[src/rtl/seqlogic_pkg.sv]
// Shared types and helpers for the sequential datapath cells.
package seqlogic_pkg;

  localparam int unsigned MODE_W = 3;

  typedef enum logic [MODE_W-1:0] {
    HOLD     = 3'd0,
    SHIFT_UP = 3'd1,
    SHIFT_DN = 3'd2,
    ROT_UP   = 3'd3,
    ROT_DN   = 3'd4,
    LOAD     = 3'd5
  } shift_mode_t;

  typedef enum logic [1:0] {
    SEL_SELF = 2'd0,
    SEL_LO   = 2'd1,
    SEL_HI   = 2'd2,
    SEL_PAR  = 2'd3
  } stage_sel_t;

  function automatic int unsigned fill_cnt_w(input int unsigned depth);
    return $clog2(depth + 1);
  endfunction

endpackage

[src/rtl/usr_stage.sv]
// One WIDTH-bit stage: async reset, sync clear/preset, 4:1 next-value mux.
module usr_stage
  import seqlogic_pkg::*;
#(
  parameter int unsigned      WIDTH      = 8,
  parameter logic [WIDTH-1:0] RESET_VAL  = '0,
  parameter logic [WIDTH-1:0] PRESET_VAL = '1
) (
  input  logic             clk,
  input  logic             rst,
  input  logic             sclr,
  input  logic             spst,
  input  stage_sel_t       sel,
  input  logic [WIDTH-1:0] lo_in,
  input  logic [WIDTH-1:0] hi_in,
  input  logic [WIDTH-1:0] par_in,
  output logic [WIDTH-1:0] data_out
);

  logic [WIDTH-1:0] data_d, data_q;

  always_comb begin
    data_d = data_q;
    if (sclr) begin
      data_d = '0;
    end else if (spst) begin
      data_d = PRESET_VAL;
    end else begin
      unique case (sel)
        SEL_LO:  data_d = lo_in;
        SEL_HI:  data_d = hi_in;
        SEL_PAR: data_d = par_in;
        default: data_d = data_q;
      endcase
    end
  end

  always_ff @(posedge clk or posedge rst) begin
    if (rst) data_q <= RESET_VAL;
    else     data_q <= data_d;
  end

  assign data_out = data_q;

endmodule

[src/rtl/univ_shift_reg.sv]
// Universal shift register: DEPTH x WIDTH stages with shift/rotate/load
// modes and a saturating fill level.
module univ_shift_reg
  import seqlogic_pkg::*;
#(
  parameter int unsigned      WIDTH      = 8,
  parameter int unsigned      DEPTH      = 4,
  parameter logic [WIDTH-1:0] RESET_VAL  = '0,
  parameter logic [WIDTH-1:0] PRESET_VAL = '1
) (
  input  logic                          clk,
  input  logic                          rst,
  input  logic                          en,
  input  logic                          sclr,
  input  logic                          spst,
  input  logic [MODE_W-1:0]             mode,
  input  logic [WIDTH-1:0]              ser_in_lo,
  input  logic [WIDTH-1:0]              ser_in_hi,
  input  logic [WIDTH*DEPTH-1:0]        par_in,
  output logic [WIDTH*DEPTH-1:0]        par_out,
  output logic [WIDTH-1:0]              ser_out_lo,
  output logic [WIDTH-1:0]              ser_out_hi,
  output logic [fill_cnt_w(DEPTH)-1:0]  fill_cnt,
  output logic                          full
);

  localparam int unsigned        FW      = fill_cnt_w(DEPTH);
  localparam logic [FW-1:0]      DEPTH_C = FW'(DEPTH);

  logic [WIDTH-1:0] stage [DEPTH];
  stage_sel_t       sel;
  logic [FW-1:0]    fill_d, fill_q;

  // One select drives every stage; edge stages differ only in which
  // neighbour value (serial input or wrap-around) feeds the mux.
  always_comb begin
    sel = SEL_SELF;
    if (en) begin
      case (mode)
        SHIFT_UP, ROT_UP: sel = SEL_LO;
        SHIFT_DN, ROT_DN: sel = SEL_HI;
        LOAD:             sel = SEL_PAR;
        default:          sel = SEL_SELF;
      endcase
    end
  end

  for (genvar i = 0; i < DEPTH; i++) begin : g_stage
    logic [WIDTH-1:0] lo_in, hi_in;

    if (i == 0) begin : g_lo_edge
      assign lo_in = (mode == ROT_UP) ? stage[DEPTH-1] : ser_in_lo;
    end else begin : g_lo_mid
      assign lo_in = stage[i-1];
    end

    if (i == DEPTH - 1) begin : g_hi_edge
      assign hi_in = (mode == ROT_DN) ? stage[0] : ser_in_hi;
    end else begin : g_hi_mid
      assign hi_in = stage[i+1];
    end

    usr_stage #(
      .WIDTH      (WIDTH),
      .RESET_VAL  (RESET_VAL),
      .PRESET_VAL (PRESET_VAL)
    ) u_stage (
      .clk      (clk),
      .rst      (rst),
      .sclr     (sclr),
      .spst     (spst),
      .sel      (sel),
      .lo_in    (lo_in),
      .hi_in    (hi_in),
      .par_in   (par_in[i*WIDTH +: WIDTH]),
      .data_out (stage[i])
    );

    assign par_out[i*WIDTH +: WIDTH] = stage[i];
  end

  always_comb begin
    fill_d = fill_q;
    if (sclr) begin
      fill_d = '0;
    end else if (spst) begin
      fill_d = DEPTH_C;
    end else if (en) begin
      case (mode)
        SHIFT_UP, SHIFT_DN: if (fill_q != DEPTH_C) fill_d = fill_q + 1'b1;
        LOAD:               fill_d = DEPTH_C;
        default:            fill_d = fill_q;
      endcase
    end
  end

  always_ff @(posedge clk or posedge rst) begin
    if (rst) fill_q <= '0;
    else     fill_q <= fill_d;
  end

  assign ser_out_lo = stage[0];
  assign ser_out_hi = stage[DEPTH-1];
  assign fill_cnt   = fill_q;
  assign full       = (fill_q == DEPTH_C);

endmodule

[config.mk]
export PLATFORM = ihp-sg13g2
export DESIGN_NAME = univ_shift_reg
export DESIGN_NICKNAME = d
export VERILOG_FILES = /design/src/rtl/seqlogic_pkg.sv /design/src/rtl/usr_stage.sv /design/src/rtl/univ_shift_reg.sv
export SDC_FILE = /design/constraint.sdc
export NUM_CORES = 1
export LEC_CHECK = 0
export ABC_AREA = 0
export BUFFER_PORTS_ARGS = -buffer_cell sg13g2_buf_2
export CAP_MARGIN = 20
export CORE_UTILIZATION = 52
export CTS_CLUSTER_SIZE = 4
export DETAILED_ROUTE_END_ITERATION = 12
export GPL_TIMING_DRIVEN = 0
export PLACE_DENSITY = 0.83
export REMOVE_ABC_BUFFERS = 1
export SLEW_MARGIN = 10
export SYNTH_ARGS = -nofsm -noshare
export SYNTH_HDL_FRONTEND = slang
export SYNTH_SLANG_ARGS = --single-unit
[constraint.sdc]
create_clock -name clk -period 1.4 [get_ports clk]
set_input_delay 0.35 -clock clk [delete_from_list [all_inputs] [get_ports clk]]
set_output_delay 0.35 -clock clk [all_outputs]
set_load 0.01 [all_outputs]
[Word-level counts from Yosys, hierarchy flattened]
Cells that the tools add are included.
Storage, ports and cells
  bits in registers: 35
  output and inout bits: 52
  logic and storage cells: 45
Cells by class
  $add $sub $neg: 1
  equal/unequal tests: 11
  muxes and demuxes: 21
  reductions and logical operators: 7
Operator list (count)
  $pmux 8 s3: 4
  $mux 8: 10
  $mux 3: 4
  $eq 3x3->1 const B: 3
  $eq 3x2->1 const B: 2
  $pmux 2 s3: 1
  $pmux 3 s2: 1
  $reduce_or 2->1: 3
  $reduce_bool 5->1: 1
  $eq 2x2->1 const B: 2
  $ne 4x4->1 const B: 1
  $reduce_bool 4->1: 1
  $add 3x1->3 const B: 1
  $eq 3x1->1 const B: 1
  $ne 3x3->1 const B: 1
  $reduce_and 3->1: 1
  $reduce_bool 3->1: 1
  $eq 2x1->1 const B: 1
  $mux 2: 1

[Longest topological paths before layout]
Gate-level depths: netlist of the first run.
  word-level depth: 8
  mapped depth: 7
  gate-level depth less buffers: 4

[Hierarchy]
From an unflattened synthesis of the first run, not the netlist that was laid out.
Second synthesis, totals
  cells, all modules: 285
  area total of the unflattened synthesis: 4897.1 µm²
By module, submodules not included
  usr_stage: times used 4, cells each 54, area an instance 999.7 µm², seq. area each 391.9 µm²
  univ_shift_reg: times used 1, cells each 69, area an instance 898.1 µm², seq. area each 147.0 µm²

[Least setup slack after synthesis of the first run]
OpenSTA, ideal clock, no wires.
  kind: input to register
  from: input mode[0]
  to: register g_stage[3].u_stage.data_q[7]
  setup time: 0.137 ns
  arrival: 1.072 ns
  required time: 1.263 ns
  path slack: 0.191 ns
  stages: 7
  path buffers: 3
  path through: buf_4 or3_1 nand3_1 buf_4 nor2b_2 buf_8 a221oi_1
Between the ends
  cells in the longest elaborated chain, start to end: 8
  elaborated cells on any way between the ends: 17
  classes of those cells: eq/ne: 8; mux: 6; reduce/logical: 3
RTL lines
  start, declared: RTL line univ_shift_reg.sv:16  | input logic [MODE_W-1:0] mode,
  $eq 3x3->1, or another cell as far along: RTL line univ_shift_reg.sv:39, univ_shift_reg.sv:58
  $reduce_or 2->1: RTL line univ_shift_reg.sv:39  | case (mode)
  $pmux 2 s3: RTL line univ_shift_reg.sv:39
  $mux 2: RTL line univ_shift_reg.sv:38  | if (en) begin
  $eq 2x2->1 / $eq 2x1->1 (equally long branches): RTL line usr_stage.sv:29  | unique case (sel)
  $pmux 8 s3: RTL line usr_stage.sv:29
  $mux 8: RTL line usr_stage.sv:26  | end else if (spst) begin
  $mux 8: RTL line usr_stage.sv:24  | if (sclr) begin
  end signal, assigned: RTL line usr_stage.sv:40  | else data_q <= data_d;
  end, declared: RTL line usr_stage.sv:20  | logic [WIDTH-1:0] data_d, data_q;
Several ways; a longest one is shown, not always the timed one.
A chain may end at the register's enable or synchronous reset.

[Final worst setup path of the first run]
  from: input mode[0]
  to: register g_stage[2].u_stage.data_q[1]
Between the ends
  cells in the longest elaborated chain, start to end: 8
  elaborated cells on any way between the ends: 16
  classes of those cells: eq/ne: 8; mux: 5; reduce/logical: 3
RTL lines (RTL line)
  $eq 3x3->1, or another cell as far along: univ_shift_reg.sv:39
  $reduce_or 2->1: univ_shift_reg.sv:39
  $pmux 2 s3 *: univ_shift_reg.sv:39
  $mux 2 *: univ_shift_reg.sv:38
  $eq 2x2->1 / $eq 2x1->1 (equally long branches): usr_stage.sv:29
  $pmux 8 s3: usr_stage.sv:29
  $mux 8: usr_stage.sv:26
  $mux 8: usr_stage.sv:24
  end signal, assigned: usr_stage.sv:40
  end, declared: usr_stage.sv:20
Every way passes the cells marked *; elsewhere a longest branch is shown, timed or not.

==> results of run 1 <==
final cells by class:
class / instances / area, sq um / area share, %
Sequential cell: 35 / 1715 / 27.10
Clock buffer: 9 / 130.6 / 2.065
Multi-Input combinational cell: 197 / 2312 / 36.54
Timing Repair Buffer: 181 / 1945 / 30.74
Clock inverter: 5 / 27.22 / 0.4302
Inverter: 36 / 197.8 / 3.126
cell usage in the layout (no fill, tap or decap), drive strengths merged, types with 2 or more instances in the layout:
cell type  count
o21ai         12
buf          190
nand4          2
dfrbpq        35
a221oi        73
nand2         14
and3           9
xor2           2
nor2           2
nor3          12
a21oi         20
inv           41
nor2b          6
a22oi          9
nand3b        16
nand2b        15
registers in the layout, indices dropped and copies added (netlist names):
register,cells
g_stage.u_stage.data_out,32
fill_cnt,3
where the power goes:
| group | internal (mW) | switching (mW) |
|---|---|---|
| Combinational | 0.284 | 0.309 |
| Sequential | 1.44 | 0.0638 |
| Clock | 0.246 | 0.261 |
| Total | 1.97 | 0.634 |
critical path, stage by stage:
cell and delay (ps):
buf_4 100, buf_8 90, buf_4 110, or3_1 100
nand3_1 160, buf_2 130, buf_1 60, buf_1 90
a221oi_1 180, a221oi_1 100
stage by stage:
| step | worst slack, ps | total power, mW | setup TNS [ps] | std cells |
|---|---|---|---|---|
| floorplan | -196.9 | 1.704 | -5566 | 268 |
| global placement | -1327 | 1.950 | -38980 | 375 |
| detailed placement | -1202 | 2.010 | -31640 | 438 |
| CTS | 8.798 | 2.551 | 0 | 458 |
| global route | -27.91 | 2.691 | -105.6 | 463 |
| finish | 19.77 | 2.602 | 0 | 463 |
how the worst min path moves through the flow:
stage	startpoint	end	slack, ps	depth (start not counted)
floorplan	g_stage[1].u_stage.data_out[0]	g_stage[1].u_stage.data_out[0]	320	2
global placement	g_stage[1].u_stage.data_out[7]	g_stage[1].u_stage.data_out[7]	320	2
detailed placement	g_stage[1].u_stage.data_out[4]	g_stage[1].u_stage.data_out[4]	330	2
CTS	g_stage[1].u_stage.data_out[2]	g_stage[1].u_stage.data_out[2]	340	2
global route	par_in[19]	g_stage[2].u_stage.data_out[3]	340	3
finish	g_stage[1].u_stage.data_out[2]	g_stage[1].u_stage.data_out[2]	340	2
logic make-up (layout without fill, tap and decap cells):
kind of cell | Yosys count | in the layout | synth area share, %
AOI/OAI and AO/OA | 115 | 115 | 30.69
buffers and inverters | 90 | 231 | 15.52
and+or+nand+nor | 80 | 80 | 17.16
DFF | 35 | 35 | 36.03
xor gates and xnor gates | 2 | 2 | 0.6100
repair_timing:
item                       4_1_cts  5_1_grt
resized for setup               59       15
hold buffers                     0        0
pin swaps                        8        5
setup buffers                   12        7
setup endpoints to repair       33       33
per-layer routing:
metal	share of wire, %	GRT usage [%]
Metal5	0.13	0.04160
Metal3	43	18.84
Metal2	46	30.77
Metal4	11	1.146
==> impl_metrics.toml, run 1 <==
[die]
io_pins = 108
die_height_um = 130.7
die_w_um = 130.7
taps = 0
initial_core_util_pct = 55.20
dieArea_sq_um = 17070
fp-row-count = 24
coreArea_sq_um = 8622

[sta]
drv_fanout = 0
finalHoldViolCount = 0
fin_crit_sh_pct = 98.59
maxSlewViolCount = 0
fin_worst_skew_ps = 5.372
maxSlewHeadroom_pct = 88.60
min_period_ps = 1380
fmax_mhz = 724.5
fin_hold_ws_ps = 339.9
setup_violations = 0
worst-slew-pin-transition_ps = 285.8

[route]
wirelength_um = 15970
drt_iter0_drc = 356
firstDrtPassIters = 5
drt-wirelength-per-cell_um = 34.48
ant_nets = 0
vias_per_cell = 7.203
wl_metal2_um = 7279
vias = 3335
drc = 0
wl_metal4_um = 1747
metal3_length_um = 6918

[cells_and_area]
syn_to_final_growth_pct = 32.94
num-nets-final = 516
final_core_util_pct = 73.38
n_antenna_cell = 0
finalInstanceArea_sq_um = 6327
drive_gt1_share_pct = 33.91
fillerInstances = 395

[critical_path]
setup.worst_path.start_class = "primary input"
worst_setup_path_end_kind = "flip-flop"
r2r-start = "g_stage[0].u_stage.data_out[2]"
cp.required_ps = 1490
crit_path_max_fanout = 8
reg2reg_depth = 4
cp-startpoint = "mode[0]"
r2r-end = "g_stage[3].u_stage.data_out[2]"
worstSetupPathType = "in2reg"
rrSetupSlack_ps = 590
arrival_ps = 1470
cp-endpoint = "g_stage[2].u_stage.data_out[1]"

[logic_synthesis]
yosys_warnings = 1
synth_area_sq_um = 4759
yosysMostFrequentCell = "a221oi_1"
synth_seq_area_share_pct = 36.03
synth_cells = 322
synth_top_area_share_pct = 36.03
synth_top_cell_by_area = "dfrbpq_1"
synth_seq_cells = 35
avgSynthCellArea_sq_um = 14.78
ys.flop_type = "dfrbpq_1"
yosys-top-cells-area = "dfrbpq_1 (36%), a221oi_1 (22%), buf_1 (5.5%), nand3b_1 (4.3%), inv_1 (4.1%)"
yosysUniqueCellTypes = 26
yosys-top-cells-count = "a221oi_1 (73), buf_1 (36), inv_1 (36), dfrbpq_1 (35), a21oi_1 (20)"

[power]
p_leak_nw = 192.0
p_per_area_nw_per_um2 = 411.3
peakVddDrop_mv = 4.306

[clock_network]
cts_buffer_depth = 2
cts.sinks = 35
cts_buffers = 9
cts_root_buf = "buf_4"
cts_tree = "built"
clk_latency_ps = 230
htree_num_levels = 3
path_clk_slew_ps = 40

[hold_path]
hold_path_class = "reg2reg"

[global_routing]
grt_max_degree = 9
antenna_found_initial = 0
track_usage_pct = 12.29
grt_pass1_wl_um = 23550
grt_pass1_vias = 3282
grt_overflow_total = 0

[flow_run]
cap_violations = 0

[placed_design]
portBuffers = 107
post_dp_cell_area_sq_um = 5645
hpwl_um = 11560
place.gp.congestion = 0.5451

[outcome]
status = "finished, final reports clean"
Power figures use the tool's default switching activity.
==> run 2, diff against run 1 <==
--- a/config.mk
+++ b/config.mk
@@ -7,12 +7,12 @@
 export LEC_CHECK = 0
 export ABC_AREA = 0
 export BUFFER_PORTS_ARGS = -buffer_cell sg13g2_buf_2
-export CAP_MARGIN = 20
-export CORE_UTILIZATION = 52
+export CAP_MARGIN = 30
+export CORE_UTILIZATION = 40
 export CTS_CLUSTER_SIZE = 4
 export DETAILED_ROUTE_END_ITERATION = 12
 export GPL_TIMING_DRIVEN = 0
-export PLACE_DENSITY = 0.83
+export PLACE_DENSITY = 0.66
 export REMOVE_ABC_BUFFERS = 1
 export SLEW_MARGIN = 10
 export SYNTH_ARGS = -nofsm -noshare
==> run 2 against run 1 <==
Against the previous run:
- maximum frequency is essentially flat
- largest cell class unchanged
- highest routed layer unchanged
- critical path type unchanged
- combinational power shrank 4.4%
- hold slack gained 3.6 ps
- critical path depth grew 1
==> impl_metrics.toml, run 2 (synthesized netlist as in run 1, its figures left out) <==
[sta]
fmax_mhz = 724.6
worst-slew-pin-transition_ps = 253.5
setup_ws_ps = 19.93
setup_violations = 0
drv_fanout = 0
fin_worst_skew_ps = 4.606
finalHoldViolCount = 0
maxSlewHeadroom_pct = 89.89
maxSlewViolCount = 0
fin_crit_sh_pct = 98.58
min_period_ps = 1380
setup_tns_ps = 0

[cells_and_area]
syn_to_final_growth_pct = 29.93
drive_gt1_share_pct = 33.84
fillerInstances = 698
mostFrequentLayoutCells = "buf_2 (115), a221oi_1 (73), inv_1 (40)"
final-instance-count-excl-fill = 461
num-nets-final = 514
largest_reg_flops = 32
n_antenna_cell = 0
final_common_cell = "buf_2"

[critical_path]
worstSetupPathType = "in2reg"
slowest_stage = "nor2b_2"
crit_path_max_fanout = 8
arrival_ps = 1480
r2r-end = "g_stage[1].u_stage.data_out[6]"
worst_setup_path_end_kind = "flip-flop"
setup.worst_path.start_class = "primary input"
path_cells = "buf_2 > buf_4 > buf_8 > or3_1 > nand3_1 > buf_2 > buf_8 > nor2b_2 > buf_8 > buf_4 > a221oi_1"
reg2reg_depth = 4
cp.required_ps = 1500
r2r-start = "g_stage[2].u_stage.data_out[6]"
rrSetupSlack_ps = 600
worst_path_most_repeated_cell = "buf_8"
critPathMaxStageDelay_ps = 170

[hold_path]
whs_endpoint = "g_stage[1].u_stage.data_out[3]"
min-delay-start = "g_stage[1].u_stage.data_out[3]"
worst_hold_path.num_cells = 2
hold_path_class = "reg2reg"

[power]
p_per_area_nw_per_um2 = 416.3
p_leak_nw = 361.9
power_mw = 2.574
peakVddDrop_mv = 5.346

[die]
dieArea_sq_um = 20760
taps = 0
coreArea_sq_um = 11480
die_w_um = 144.1
io_pins = 108
initial_core_util_pct = 41.45
fp-row-count = 28
die_height_um = 144.1

[clock_network]
cts.sinks = 35
cts_tree = "built"
path_clk_slew_ps = 50
cts_buffer_depth = 2
cts_buffers = 9
cts_root_buf = "buf_4"
htree_num_levels = 3
clk_latency_ps = 230

[flow_run]
cap_violations = 0

[route]
drt_iter0_drc = 382
vias = 3236
drc = 0
drt-wirelength-per-cell_um = 34.55
firstDrtPassIters = 4
vias_per_cell = 7.020
wirelength_um = 15930
ant_nets = 0

[global_routing]
grt_overflow_total = 0
grt_pass1_wl_um = 23750
grt_pass1_vias = 3244
track_usage_pct = 10.21
grt_max_degree = 9
antenna_found_initial = 0

[placed_design]
preCtsSetupSlack_ps = -1065
place.gp.congestion = 0.5334
hpwl_um = 11850
portBuffers = 107
dp_cells = 439

[outcome]
status = "finished, final reports clean"
-- run 2: worst max path at each step --
stage                        from                        endpoint  cells after the start  slack (ps)
final                     mode[0]  g_stage[1].u_stage.data_out[6]                     11          20
after detailed placement  mode[2]  g_stage[3].u_stage.data_out[4]                     13       -1070
after global routing      mode[0]  g_stage[1].u_stage.data_out[4]                     11         -10
after CTS                 mode[2]  g_stage[3].u_stage.data_out[1]                     11           3
after global placement    mode[0]  g_stage[3].u_stage.data_out[0]                      5       -1500
after floorplan           mode[1]  g_stage[3].u_stage.data_out[0]                      4        -200
-- run 2: area by class of cell --
type / count / area, sq um / area share [%]
Inverter: 36 / 197.8 / 3.198
Clock inverter: 5 / 27.22 / 0.4401
Multi-Input combinational cell: 197 / 2312 / 37.38
Timing Repair Buffer: 179 / 1802 / 29.14
Clock buffer: 9 / 130.6 / 2.113
Sequential cell: 35 / 1715 / 27.73
-- run 2: routing by layer --
layer / global-route usage, % / routed length, um / vias up
Metal5: 0 / 23 / -
Metal4: 1.144 / 1100 / 2
Metal3: 16.29 / 7336 / 173
Metal2: 24.58 / 7465 / 1544
Metal1: - / - / 1517
-- run 2: critical path, delay by kind of cell --
family | cells | cell delay, ps
AOI/OAI and AO/OA | 1 | 100
buffers and inverters | 7 | 650
and+or+nand+nor | 3 | 370
-- run 2: timing repair --
| action | in CTS | in global routing |
|---|---|---|
| pin swaps | 3 | 2 |
| setup buffers | 10 | 4 |
| hold buffers | 0 | 0 |
| setup endpoints to repair | 33 | 32 |
| resized for setup | 49 | 13 |
| gates cloned | 0 | 0 |
-- run 2: report_power, final --
group	switching, mW	internal, mW
clock	0.258	0.246
combinational	0.300	0.267
sequential	0.0649	1.44
-- run 2: metrics by stage --
step	hold WS, ps	cell area, sq um	utilization (%)
2_1_floorplan	319.9	4217	-
3_3_place_gp	323.6	5187	45.18
3_5_place_dp	324.3	5652	49.23
4_1_cts	334.9	6067	52.84
5_1_grt	325.2	6183	53.86
6_report	343.5	6183	53.86
